### src/rtl/decrypt_arbiter_if.sv
// decrypt_arbiter_if: bundles the two requester handshakes, the datapath
// drive/return pair, the backpressured output handshake and the status
// outputs of decrypt_arbiter.
//   slave  - the arbiter side (decrypt_arbiter ports)
//   master - the environment side (requesters, datapath stub, consumer)
interface decrypt_arbiter_if;
  // Requester 0: [77:17] ciphertext, [16:6] key, [5:0] header
  logic        req0_valid;
  logic [77:0] req0_data;
  logic        req0_ready;
  // Requester 1: same layout as requester 0
  logic        req1_valid;
  logic [77:0] req1_data;
  logic        req1_ready;
  // Shared combinational decrypt datapath
  logic [77:0] dp_data;
  logic [59:0] dp_result;
  // Result handshake
  logic        out_valid;
  logic        out_ready;
  logic [59:0] out_data;
  logic        out_src;
  // Status
  logic        busy;
  logic [15:0] done_cnt;

  modport slave (
    input  req0_valid, req0_data, req1_valid, req1_data, dp_result, out_ready,
    output req0_ready, req1_ready, dp_data, out_valid, out_data, out_src,
           busy, done_cnt
  );

  modport master (
    output req0_valid, req0_data, req1_valid, req1_data, dp_result, out_ready,
    input  req0_ready, req1_ready, dp_data, out_valid, out_data, out_src,
           busy, done_cnt
  );
endinterface

### src/rtl/decrypt_arbiter.sv
// decrypt_arbiter: sequences packets from two requesters through the shared
// combinational decrypt datapath. One packet is accepted in IDLE, held on
// dp_data for DP_LAT cycles (WAIT), then the plaintext is captured and
// offered on the output handshake until consumed (HOLD).
//
// Build option: define DEC_ARB_RR_EN for round-robin arbitration between the
// requesters; without it requester 0 has fixed priority over requester 1.
module decrypt_arbiter #(
  parameter int unsigned DP_LAT = 1  // settle cycles, 1..15
) (
  input  logic             Clk,
  input  logic             Rst_n,
  decrypt_arbiter_if.slave bus
);

  if (DP_LAT < 1 || DP_LAT > 15) begin : g_bad_dp_lat
    $error("decrypt_arbiter: DP_LAT must be within 1..15");
  end

  localparam logic [3:0] LAT_M1 = 4'(DP_LAT - 1);

  typedef enum logic [1:0] {
    IDLE = 2'd0,
    WAIT = 2'd1,
    HOLD = 2'd2
  } state_e;

  state_e      state_q,     state_d;
  logic [77:0] dp_data_q,   dp_data_d;
  logic [3:0]  cnt_q,       cnt_d;
  logic        src_q,       src_d;
  logic        out_valid_q, out_valid_d;
  logic [59:0] out_data_q,  out_data_d;
  logic        out_src_q,   out_src_d;
  logic        busy_q,      busy_d;
  logic [15:0] done_cnt_q,  done_cnt_d;

  logic grant0;   // requester 0 wins if the arbiter is open
  logic grant1;   // requester 1 wins if the arbiter is open
  logic open;     // arbiter may accept this cycle
  logic accept;   // a packet transfers at the coming edge
  logic win_idx;  // index of the accepted requester

`ifdef DEC_ARB_RR_EN
  logic ptr_q, ptr_d;  // favoured requester on contention

  // Round-robin: the pointer only matters when both requesters are valid
  always_comb begin
    grant0 = 1'b0;
    grant1 = 1'b0;
    if (bus.req0_valid && bus.req1_valid) begin
      grant0 = ~ptr_q;
      grant1 = ptr_q;
    end else begin
      grant0 = bus.req0_valid;
      grant1 = bus.req1_valid;
    end
  end

  // Pointer moves to the requester that just lost (or was absent)
  always_comb begin
    ptr_d = ptr_q;
    if (accept) begin
      ptr_d = ~win_idx;
    end
  end

  // Round-robin pointer register
  always_ff @(posedge Clk or negedge Rst_n) begin
    if (!Rst_n) begin
      ptr_q <= 1'b0;
    end else begin
      ptr_q <= ptr_d;
    end
  end
`else
  // Fixed priority: requester 0 always beats requester 1
  always_comb begin
    grant0 = bus.req0_valid;
    grant1 = bus.req1_valid && !bus.req0_valid;
  end
`endif

  // NOTE: ready is combinational from state_q, which already reads IDLE while
  // reset is held; gating with Rst_n keeps both readies low during reset so no
  // requester believes a packet was taken that the flops then discard.
  assign open           = (state_q == IDLE) && Rst_n;
  assign bus.req0_ready = open && grant0;
  assign bus.req1_ready = open && grant1;
  assign accept         = bus.req0_ready || bus.req1_ready;
  assign win_idx        = grant1;

  // Next-state and next-output computation for the sequencing FSM
  always_comb begin
    // NOTE: every variable gets its hold value first so that no path through
    // the case statement leaves one unassigned, which would infer a latch.
    state_d     = state_q;
    dp_data_d   = dp_data_q;
    cnt_d       = cnt_q;
    src_d       = src_q;
    out_valid_d = out_valid_q;
    out_data_d  = out_data_q;
    out_src_d   = out_src_q;
    done_cnt_d  = done_cnt_q;

    unique case (state_q)
      IDLE: begin
        if (accept) begin
          dp_data_d = win_idx ? bus.req1_data : bus.req0_data;
          src_d     = win_idx;
          cnt_d     = LAT_M1;
          state_d   = WAIT;
        end
      end
      WAIT: begin
        if (cnt_q == 4'd0) begin
          out_data_d  = bus.dp_result;
          out_src_d   = src_q;
          out_valid_d = 1'b1;
          state_d     = HOLD;
        end else begin
          cnt_d = cnt_q - 4'd1;
        end
      end
      HOLD: begin
        if (out_valid_q && bus.out_ready) begin
          out_valid_d = 1'b0;
          done_cnt_d  = done_cnt_q + 16'd1;
          state_d     = IDLE;
        end
      end
      default: begin
        state_d = IDLE;
      end
    endcase

    busy_d = (state_d != IDLE);
  end

  // FSM state and registered outputs
  always_ff @(posedge Clk or negedge Rst_n) begin
    if (!Rst_n) begin
      state_q     <= IDLE;
      dp_data_q   <= '0;
      cnt_q       <= '0;
      src_q       <= 1'b0;
      out_valid_q <= 1'b0;
      out_data_q  <= '0;
      out_src_q   <= 1'b0;
      busy_q      <= 1'b0;
      done_cnt_q  <= '0;
    end else begin
      // NOTE: non-blocking assignments let every flop sample the values from
      // before the edge, independent of statement order.
      state_q     <= state_d;
      dp_data_q   <= dp_data_d;
      cnt_q       <= cnt_d;
      src_q       <= src_d;
      out_valid_q <= out_valid_d;
      out_data_q  <= out_data_d;
      out_src_q   <= out_src_d;
      busy_q      <= busy_d;
      done_cnt_q  <= done_cnt_d;
    end
  end

  assign bus.dp_data   = dp_data_q;
  assign bus.out_valid = out_valid_q;
  assign bus.out_data  = out_data_q;
  assign bus.out_src   = out_src_q;
  assign bus.busy      = busy_q;
  assign bus.done_cnt  = done_cnt_q;

endmodule

### src/flat_wrapper.sv
// flat-port wrapper written by rule: the top's interface ports become plain ports
module decrypt_arbiter_flat 
#(
  parameter int unsigned DP_LAT = 1                         
)
  (Clk, Rst_n, bus_req0_valid, bus_req0_data, bus_req1_valid, bus_req1_data, bus_dp_result, bus_out_ready, bus_req0_ready, bus_req1_ready, bus_dp_data, bus_out_valid, bus_out_data, bus_out_src, bus_busy, bus_done_cnt);
  decrypt_arbiter_if bus_i ();
  input  logic Clk;
  input  logic Rst_n;
  input wire logic [$bits(bus_i.req0_valid)-1:0] bus_req0_valid;
  input wire logic [$bits(bus_i.req0_data)-1:0] bus_req0_data;
  input wire logic [$bits(bus_i.req1_valid)-1:0] bus_req1_valid;
  input wire logic [$bits(bus_i.req1_data)-1:0] bus_req1_data;
  input wire logic [$bits(bus_i.dp_result)-1:0] bus_dp_result;
  input wire logic [$bits(bus_i.out_ready)-1:0] bus_out_ready;
  output wire logic [$bits(bus_i.req0_ready)-1:0] bus_req0_ready;
  output wire logic [$bits(bus_i.req1_ready)-1:0] bus_req1_ready;
  output wire logic [$bits(bus_i.dp_data)-1:0] bus_dp_data;
  output wire logic [$bits(bus_i.out_valid)-1:0] bus_out_valid;
  output wire logic [$bits(bus_i.out_data)-1:0] bus_out_data;
  output wire logic [$bits(bus_i.out_src)-1:0] bus_out_src;
  output wire logic [$bits(bus_i.busy)-1:0] bus_busy;
  output wire logic [$bits(bus_i.done_cnt)-1:0] bus_done_cnt;
  assign bus_i.req0_valid = bus_req0_valid;
  assign bus_i.req0_data = bus_req0_data;
  assign bus_i.req1_valid = bus_req1_valid;
  assign bus_i.req1_data = bus_req1_data;
  assign bus_i.dp_result = bus_dp_result;
  assign bus_i.out_ready = bus_out_ready;
  assign bus_req0_ready = bus_i.req0_ready;
  assign bus_req1_ready = bus_i.req1_ready;
  assign bus_dp_data = bus_i.dp_data;
  assign bus_out_valid = bus_i.out_valid;
  assign bus_out_data = bus_i.out_data;
  assign bus_out_src = bus_i.out_src;
  assign bus_busy = bus_i.busy;
  assign bus_done_cnt = bus_i.done_cnt;
  decrypt_arbiter #(.DP_LAT(DP_LAT)) u_core (.Clk(Clk), .Rst_n(Rst_n), .bus(bus_i));
endmodule
### config.mk
export PLATFORM = asap7
export DESIGN_NAME = decrypt_arbiter_flat
export DESIGN_NICKNAME = d
export VERILOG_FILES = /design/src/rtl/decrypt_arbiter_if.sv /design/src/rtl/decrypt_arbiter.sv /design/src/flat_wrapper.sv
export SDC_FILE = /design/constraint.sdc
export NUM_CORES = 1
export LEC_CHECK = 0
export ABC_AREA = 0
export BUFFER_PORTS_ARGS = -buffer_cell BUFx2_ASAP7_75t_R
export CORE_ASPECT_RATIO = 0.6
export CORE_MARGIN = 2.5
export CORE_UTILIZATION = 46
export CORNER = WC
export DETAILED_ROUTE_END_ITERATION = 12
export PLACE_DENSITY = 0.79
export SLEW_MARGIN = 20
export SYNTH_ARGS = -nofsm -noshare
export SYNTH_HDL_FRONTEND = slang
export SYNTH_SLANG_ARGS = --single-unit
### constraint.sdc
# times in ps, capacitances in fF
create_clock -name Clk -period 400 [get_ports Clk]
set_input_delay 80 -clock Clk [delete_from_list [all_inputs] [get_ports Clk]]
set_output_delay 80 -clock Clk [all_outputs]
set_load 0.5 [all_outputs]
==> flow_summary.toml, run 1 <==
[status]
outcome = "finished, violations left"
violations = "setup timing"

[floorplanning]
initial_core_util = 0.477
die_y_um = 17.6
io_pins = 380
row_count = 45
core_um2 = 254
die_w_um = 25.9
die-area_um2 = 456

[worst_setup_path]
critPathTopFamily = "simple AND/OR/NAND/NOR gates"
endpoint_kind = "output pin"
cp_max_fo = 3
path_cells = "AND3x2 -> AND3x1 -> BUFx3"
reg2reg_depth = 4
worstPathRequired_ps = 320
critPathBufInv = 1
rrSetupSlack_ps = 4
reg2reg_from = "u_core.bus.out_valid"
critical_path.max_stage_delay_ps = 88
path_class = "reg -> out"
critPathArrivalTime_ps = 340
start_kind = "flip-flop"
critPathSlowestCell = "DFFASRHQNx1"
timing.rr.end = "u_core.bus.done_cnt[14]"

[global_route]
grtUsageTotal = 0.0965
grt_max_degree = 79
m3_usage = 0.181
grt_pass1_vias = 9490
grt_pass1_wl_um = 5420
use_m2 = 0.168
grt.busiest_layer = "M3"
grtUsagem4 = 0.0627
grt_overflow = 0

[clocking]
cts_root_buf = "BUFx4"
clk_pin_slew_ps = 24
cts_tree = "done"
clockBufferDepth = 2
numCtsBuffers = 17
cts_sinks = 164
htreeDepth = 4
clk_latency_ps = 129

[timing]
rsz0062_at_grt = "yes"
finClkSkew_ps = 7.37
max_slew.worst_pin.slew_ps = 215
fin_crit_sh = 1.05
slew_viol_final = 0
finalWorstSetupSlack_ps = -20.3
max_slew_margin = 0.328
min_period_ps = 420
fmax_mhz = 2380
hold_viol = 0
hold-worst-slack_ps = 7.10
setup_viol = 2

[power_and_ir_drop]
power_density_nw_per_um2 = 11600
vdd_drop_max_uv = 5410
p_leak_nw = 1700
total_power_mw = 1.96

[yosys]
synth_cell_types = 25
syn_area_per_cell_um2 = 0.136
ys_warn_count = 1
synth_comb_area_leader = "simple AND/OR/NAND/NOR gates"
syn_area_um2 = 121
yosys.area.top_type = "DFFASRHQNx1"
synthAdderAreaFrac = 0
synth_xor_area_frac = 0.0192
ys_ff_latch = 164
yosys.area_share.simple = 0.190
synth_area_leaders = "DFFASRHQNx1 (51%), AO21x1 (10%), OA21x2 (7.2%)"
yosysSeqAreaShare = 0.514
synth_compound_area_frac = 0.180
synth_top_area_frac = 0.514
synthCells = 893

[cells_and_area]
nets = 1726
antenna_cells = 0
layout_common_cells = "BUFx2 (457), DFFASRHQNx1 (164), TIEHIx1 (164)"
final_layout_size_suffix_gt1_frac = 0.461
stdcell_count = 1608
fillers = 1335
synthToLayoutAreaGrowth_pct = 39.9
final_common_cell = "BUFx2"
final_util = 0.667

[placement]
dp_cells = 1512
portBuffers = 379
gp_congestion = 0.562
dpl.hpwl_um = 3030

[hold_path]
min_to = "u_core.bus.out_data[49]"
hold_class = "in -> reg"
min_from = "bus_dp_result[49]"
hold_path_depth = 3

[drt]
postRouteAntennaNets = 0
drtIter0Drc = 283
route.detailed.drc = 0
wl_um = 3820
dr.pass1.iters = 4
vias = 10400
wl_per_cell_um = 2.38
routed_via_density = 6.47

[run]
maxCapViolCount = 0
## worst max path at each step
stage / startpoint / cells past startpoint / endpoint
floorplan: u_core.bus.done_cnt[4] / 5 / u_core.bus.done_cnt[14]
finish: u_core.state_q[1] / 3 / bus_req1_ready
detailed placement: u_core.bus.done_cnt[6] / 5 / u_core.bus.done_cnt[8]
global route: u_core.state_q[0] / 3 / bus_req1_ready
CTS: u_core.state_q[0] / 3 / bus_req1_ready
global placement: u_core.bus.done_cnt[4] / 5 / u_core.bus.done_cnt[8]
## power breakdown
part           switching (mW)  internal [mW]
Sequential             0.0956          0.649
Clock                   0.146          0.198
Combinational           0.384          0.487
Total                   0.625           1.33
## flip-flops by register name, indices dropped and copies added, names as in the netlist
register,cells
u_core.bus.done_cnt,16
u_core.state_q,2
u_core.bus.out_src,1
u_core.src_q,1
u_core.bus.dp_data,78
u_core.bus.out_data,60
u_core.bus.out_valid,1
u_core.cnt_q,4
u_core.bus.busy,1
## worst register-to-register path, stage delays in order, from the launching register on
cell and delay [ps]:
DFFASRHQNx1 111, BUFx3 42, OR5x1 100, OR5x1 89, XNOR2x1 21
## cell families after synthesis
group,after synthesis
xor gates and xnor gates,14
DFF,164
buffers and inverters,224
other,1
and+or+nand+nor,258
AOI/OAI and AO/OA,232
## per-layer routing
metal	routed length [um]	vias up
M5	469	0
M2	1060	5353
M1	-	3868
M4	565	323
M7	0	-
M3	1730	865
M6	0	0
## final cells by class
class	count	area [um2]	share of cell area
timing repair buffer	490	37.5	0.222
inverter	164	7.29	0.0430
clock buffer	24	4.71	0.0278
sequential	164	62.2	0.367
tap	90	2.62	0.0155
multi-input combinational	504	47.1	0.278
clock inverter	8	0.729	0.00430
tie	164	7.17	0.0424
## cells in the mapped netlist (all sizes together)
| cell type | instances |
|---|---|
| AND3 | 84 |
| OR4 | 5 |
| OAI21 | 7 |
| AOI21 | 1 |
| NAND3 | 1 |
| AO21 | 138 |
| INV | 164 |
| DFFASRHQN | 164 |
| BUF | 60 |
| AND2 | 60 |
| OR5 | 4 |
| OA211 | 1 |
| NOR2 | 3 |
| NAND2 | 82 |
| TIEHI | 1 |
| OR2 | 10 |
| OR3 | 7 |
| AND4 | 2 |
| XNOR2 | 14 |
| OA21 | 85 |
## what timing repair did
item | 4_1_cts | 5_1_grt
pin swaps | 2 | 3
endpoints found under the setup margin | 8 | 46
hold endpoints to repair | 18 | 51
setup buffers | 5 | 6
gates resized for setup | 7 | 16
hold buffers | 2 | 51
## through the flow
step	cell area, um2	setup TNS, ps	setup WS (ps)
2_1_floorplan	128	-44.8	-9.37
3_3_place_gp	158	0	3.33
3_5_place_dp	158	-1.98	-1.98
4_1_cts	164	-45.1	-24.8
5_1_grt	169	-74.6	-38.4
6_report	169	-33.8	-20.3
Note: power is estimated with default switching activity, not from simulation.
==> run 2: changes to the inputs <==
--- a/config.mk
+++ b/config.mk
@@ -12,7 +12,7 @@
 export CORE_UTILIZATION = 46
 export CORNER = WC
 export DETAILED_ROUTE_END_ITERATION = 12
-export PLACE_DENSITY = 0.79
+export PLACE_DENSITY = 0.85
 export SLEW_MARGIN = 20
 export SYNTH_ARGS = -nofsm -noshare
 export SYNTH_HDL_FRONTEND = slang
==> run 2 against run 1 <==
Count of clock-buffer cells in the layout increased by 2. Combinational power increased by 4.0%. Via count increased by 0.80%. Register-to-register slack got worse by 30 ps. Cell count decreased by 1.4%. Core utilization increased by 0.12 points. Flip-flop and latch count unchanged. Clock power decreased by 2%. First-iteration DRC count decreased by 30%. The run still ends with setup timing unresolved. Power increased by 1.5%. Sequential power about the same. Largest cell class unchanged.
==> flow_summary.toml, run 2 (same netlist as run 1, synthesis figures left out) <==
[status]
outcome = "finished, violations left"
violations = "setup timing"

[drt]
drtIter0Drc = 198
routed_via_density = 6.62
wl_per_cell_um = 2.45
wl_um = 3880
postRouteAntennaNets = 0
vias = 10500
dr.pass1.iters = 4
route.detailed.drc = 0

[timing]
setup_viol = 79
finalWorstSetupSlack_ps = -28.1
max_slew.worst_pin.slew_ps = 211
rsz0062_at_grt = "yes"
finClkSkew_ps = 7.55
min_period_ps = 428
setup_tns_ps = -1168
fin_crit_sh = 1.07
hold-worst-slack_ps = 8.28
max_slew_margin = 0.342
fmax_mhz = 2340
slew_viol_final = 0
hold_viol = 0

[global_route]
grt_pass1_vias = 9658
grt_max_degree = 99
grt_pass1_wl_um = 5540
grtUsageTotal = 0.0979
grt_overflow = 0

[placement]
gp_congestion = 0.558
dpl.hpwl_um = 3080
portBuffers = 379
dpl_cell_area_um2 = 159
place_ws_ps = -7.51

[cells_and_area]
final_layout_size_suffix_gt1_frac = 0.451
nets = 1704
antenna_cells = 0
layout_common_cells = "BUFx2 (415), DFFASRHQNx1 (164), TIEHIx1 (164)"
largest_reg_flops = 78
fillers = 1254
synthToLayoutAreaGrowth_pct = 40.2
final_common_cell = "BUFx2"
design_area_um2 = 170

[worst_setup_path]
critPathSlowestCell = "DFFASRHQNx1"
critical_path.max_stage_delay_ps = 90
path_class = "reg -> out"
start_kind = "flip-flop"
worstPathRequired_ps = 320
cp_max_fo = 3
critPathArrivalTime_ps = 348
endpoint_kind = "output pin"
path_cells = "AND3x2 -> AND3x1 -> BUFx3"

[floorplanning]
row_count = 45
io_pins = 380
die_y_um = 17.6
core_um2 = 254
die-area_um2 = 456
initial_core_util = 0.477
die_w_um = 25.9

[clocking]
clk_pin_slew_ps = 24
cts_tree = "done"
numCtsBuffers = 17
cts_root_buf = "BUFx4"
clockBufferDepth = 2
cts_sinks = 164
htreeDepth = 4
clk_latency_ps = 126

[hold_path]
hold_class = "in -> reg"

[power_and_ir_drop]
clkPwrFrac = 0.169
seqPwrFrac = 0.375
p_leak_nw = 1730
p_int_mw = 1.36
power_density_nw_per_um2 = 11700
power.switching_mw = 0.626
vdd_drop_max_uv = 4820
swShare = 0.315
combinationalPowerShare = 0.456
total_power_mw = 1.99

[run]
maxCapViolCount = 0
run 2: per-layer routing:
metal,share of wire,track usage,wire (um),vias up
M5,0.14,0.0762,544,0
M2,0.29,0.182,1110,5396
M4,0.14,0.0534,551,347
M1,-,-,-,3828
M7,0,0,0,-
M3,0.43,0.176,1680,921
M6,0,0,0,0
run 2: final cells by class:
| class | instances | area (um2) | area share |
|---|---|---|---|
| Clock buffer | 26 | 4.83 | 0.0284 |
| Clock inverter | 5 | 0.437 | 0.00258 |
| Inverter | 164 | 7.25 | 0.0427 |
| Multi-Input combinational cell | 505 | 47.3 | 0.279 |
| Sequential cell | 164 | 62.2 | 0.366 |
| Tap cell | 90 | 2.62 | 0.0155 |
| Tie cell | 164 | 7.17 | 0.0423 |
| Timing Repair Buffer | 467 | 37.9 | 0.223 |
run 2: power by group through the flow:
stage	clock (mW)	sequential, mW	combinational (mW)
final	0.337	0.746	0.907
after global routing	0.352	0.756	0.959
after CTS	0.339	0.747	0.878
after detailed placement	0	0.754	0.859
after global placement	0	0.751	0.848
after floorplan	0	0.745	0.521
run 2: repair_timing:
item	4_1_cts	5_1_grt
cloned	1	7
setup buffers	7	17
endpoints found under the setup margin	12	123
pin swaps	4	5
hold buffers	1	8
gates resized for setup	17	28
endpoints found under the hold margin	21	8
run 2: worst max-delay path, delay by kind of cell, from the launching register on:
kind                   cells  cell delay [ps]
buffers and inverters      1               32
DFF                        1               90
and+or+nand+nor            2              100
run 2: per-stage QoR:
step | util | std cells
5_1_grt | 0.668 | 1585
2_1_floorplan | - | 1056
4_1_cts | 0.652 | 1554
6_report | 0.668 | 1585
3_3_place_gp | 0.626 | 1515
3_5_place_dp | 0.626 | 1515
run 2: worst paths after layout:
check / cells past startpoint / from / to / slack, ps
max reg2reg: 9 / u_core.state_q[1] / u_core.bus.dp_data[59] / -26
min in group asynchronous: 3 / Rst_n / u_core.bus.dp_data[13] / 16
min reg2reg: 2 / u_core.bus.done_cnt[15] / u_core.bus.done_cnt[15] / 101
min: 3 / bus_dp_result[35] / u_core.bus.out_data[35] / 8
max in group asynchronous: 6 / Rst_n / u_core.bus.done_cnt[12] / 147
max: 3 / u_core.state_q[1] / bus_req1_ready / -28
==> run 3: changes to the inputs <==
--- a/config.mk
+++ b/config.mk
@@ -13,6 +13,7 @@
 export CORNER = WC
 export DETAILED_ROUTE_END_ITERATION = 12
 export PLACE_DENSITY = 0.85
+export SKIP_CTS_REPAIR_TIMING = 1
 export SLEW_MARGIN = 20
 export SYNTH_ARGS = -nofsm -noshare
 export SYNTH_HDL_FRONTEND = slang
==> run 3 against run 2 <==
The flow still finishes with violations (setup timing). Cell count shrank 1.0%. Die area is the same. Power shrank 1.5%. First-iteration DRC count grew 18%. Critical path depth grew 1. Setup slack lost 25 ps. Fmax shrank 5.6%. Sequential power is essentially flat. Global-route usage shrank 0.094 points.
==> flow_summary.toml, run 3 (same netlist as run 1, synthesis figures left out) <==
[status]
outcome = "finished, violations left"
violations = "setup timing"

[worst_setup_path]
path_class = "reg -> out"
endpoint_kind = "output pin"
cpMostUsedCell = "BUFx6f"
start_kind = "flip-flop"
critical_path.max_stage_delay_ps = 100
cp_max_fo = 4
critPathArrivalTime_ps = 373
worstPathRequired_ps = 320
path_cells = "AND3x2 -> BUFx6f -> AND3x4 -> BUFx6f"
reg2reg_depth = 7
critPathSlowestCell = "DFFASRHQNx1"

[hold_path]
hold_path_depth = 3
hold_class = "in -> reg"

[timing]
min_period_ps = 453
fin_crit_sh = 1.13
rsz0062_at_grt = "yes"
max_slew.worst_pin.slew_ps = 209
hold_viol = 0
setup_tns_ps = -92.6
max_slew_margin = 0.347
slew_viol_final = 0
finalWorstSetupSlack_ps = -53.3
setup_viol = 2
finClkSkew_ps = 7.65
fmax_mhz = 2210

[cells_and_area]
nets = 1688
largest_reg_flops = 78
layout_common_cells = "BUFx2 (411), DFFASRHQNx1 (164), TIEHIx1 (164)"
fillers = 1266
antenna_cells = 0
final_layout_size_suffix_gt1_frac = 0.446
synthToLayoutAreaGrowth_pct = 38.2
design_area_um2 = 167
final_common_cell = "BUFx2"

[clocking]
clk_pin_slew_ps = 23
clk_latency_ps = 126
cts_tree = "done"
numCtsBuffers = 17
clockBufferDepth = 2
cts_root_buf = "BUFx4"
cts_sinks = 164
htreeDepth = 4

[drt]
vias = 10400
postRouteAntennaNets = 0
wl_um = 3820
dr.pass1.iters = 4
wl_per_cell_um = 2.44
drtIter0Drc = 233
routed_via_density = 6.64
route.detailed.drc = 0

[global_route]
grt_pass1_vias = 9576
m3_usage = 0.172
grt_overflow = 0
grtUsagem4 = 0.0534
grt.busiest_layer = "M2"
grtUsageTotal = 0.0969
grt_max_degree = 99
use_m2 = 0.181
grt_pass1_wl_um = 5480

[run]
maxCapViolCount = 0

[placement]
gp_congestion = 0.558
dpl_cell_area_um2 = 159
dpl.hpwl_um = 3080
portBuffers = 379

[floorplanning]
initial_core_util = 0.477
die_w_um = 25.9
core_um2 = 254
die_y_um = 17.6
io_pins = 380
row_count = 45
die-area_um2 = 456

[power_and_ir_drop]
power_density_nw_per_um2 = 11700
vdd_drop_max_uv = 4810
p_leak_nw = 1680
## run 3: cell types whose count changed in the layout (fill, tap and decap cells not counted), moves of 3 or more
cell / delta
BUFx3: -3
BUFx4f: -3
BUFx4: -3
BUFx2: -4
BUFx12f: -7
BUFx6f: +5
## run 3: final cells by class
cell class	count	area, um2	area share
Tie cell	164	7.17	0.0429
Tap cell	90	2.62	0.0157
Clock inverter	5	0.437	0.00262
Clock buffer	26	4.83	0.0289
Timing Repair Buffer	451	35.4	0.212
Sequential cell	164	62.2	0.372
Inverter	164	7.26	0.0434
Multi-Input combinational cell	505	47.4	0.283
## run 3: path summary, 6_finish.rpt
kind	start	end	slack [ps]
max	u_core.state_q[0]	bus_req1_ready	-53
min	bus_dp_result[35]	u_core.bus.out_data[35]	9
max reg2reg	u_core.state_q[0]	u_core.bus.dp_data[5]	1
min reg2reg	u_core.bus.done_cnt[15]	u_core.bus.done_cnt[15]	101
max in group asynchronous	Rst_n	u_core.bus.done_cnt[0]	147
min in group asynchronous	Rst_n	u_core.bus.dp_data[26]	15
## run 3: worst max-delay path, delay by kind of cell, from the launching register on
family	cells	cell delay, ps
DFF	1	100
and+or+nand+nor	2	95
buffers and inverters	2	52
## run 3: power breakdown
group          internal, mW  switching, mW
combinational         0.493          0.383
sequential            0.649         0.0969
clock                 0.197          0.139
## run 3: per-stage QoR
stage / instances / worst slack [ps] / power, mW / utilization / hold WS (ps)
floorplan: 1056 / -9.37 / 1.27 / - / 51.8
global placement: 1515 / -2.19 / 1.60 / 0.626 / 99.3
detailed placement: 1515 / -7.51 / 1.61 / 0.626 / 101
CTS: 1546 / -86.6 / 1.95 / 0.647 / -15.1
global route: 1569 / -66.4 / 2.04 / 0.659 / 0.0727
finish: 1569 / -53.3 / 1.96 / 0.659 / 8.64
## run 3: per-layer routing
layer	vias up	wire [um]	share of wire
M1	3796	-	-
M2	5340	1090	0.29
M3	925	1630	0.43
M4	352	538	0.14
M5	4	558	0.15
M6	0	3	0.00078
M7	-	0	0
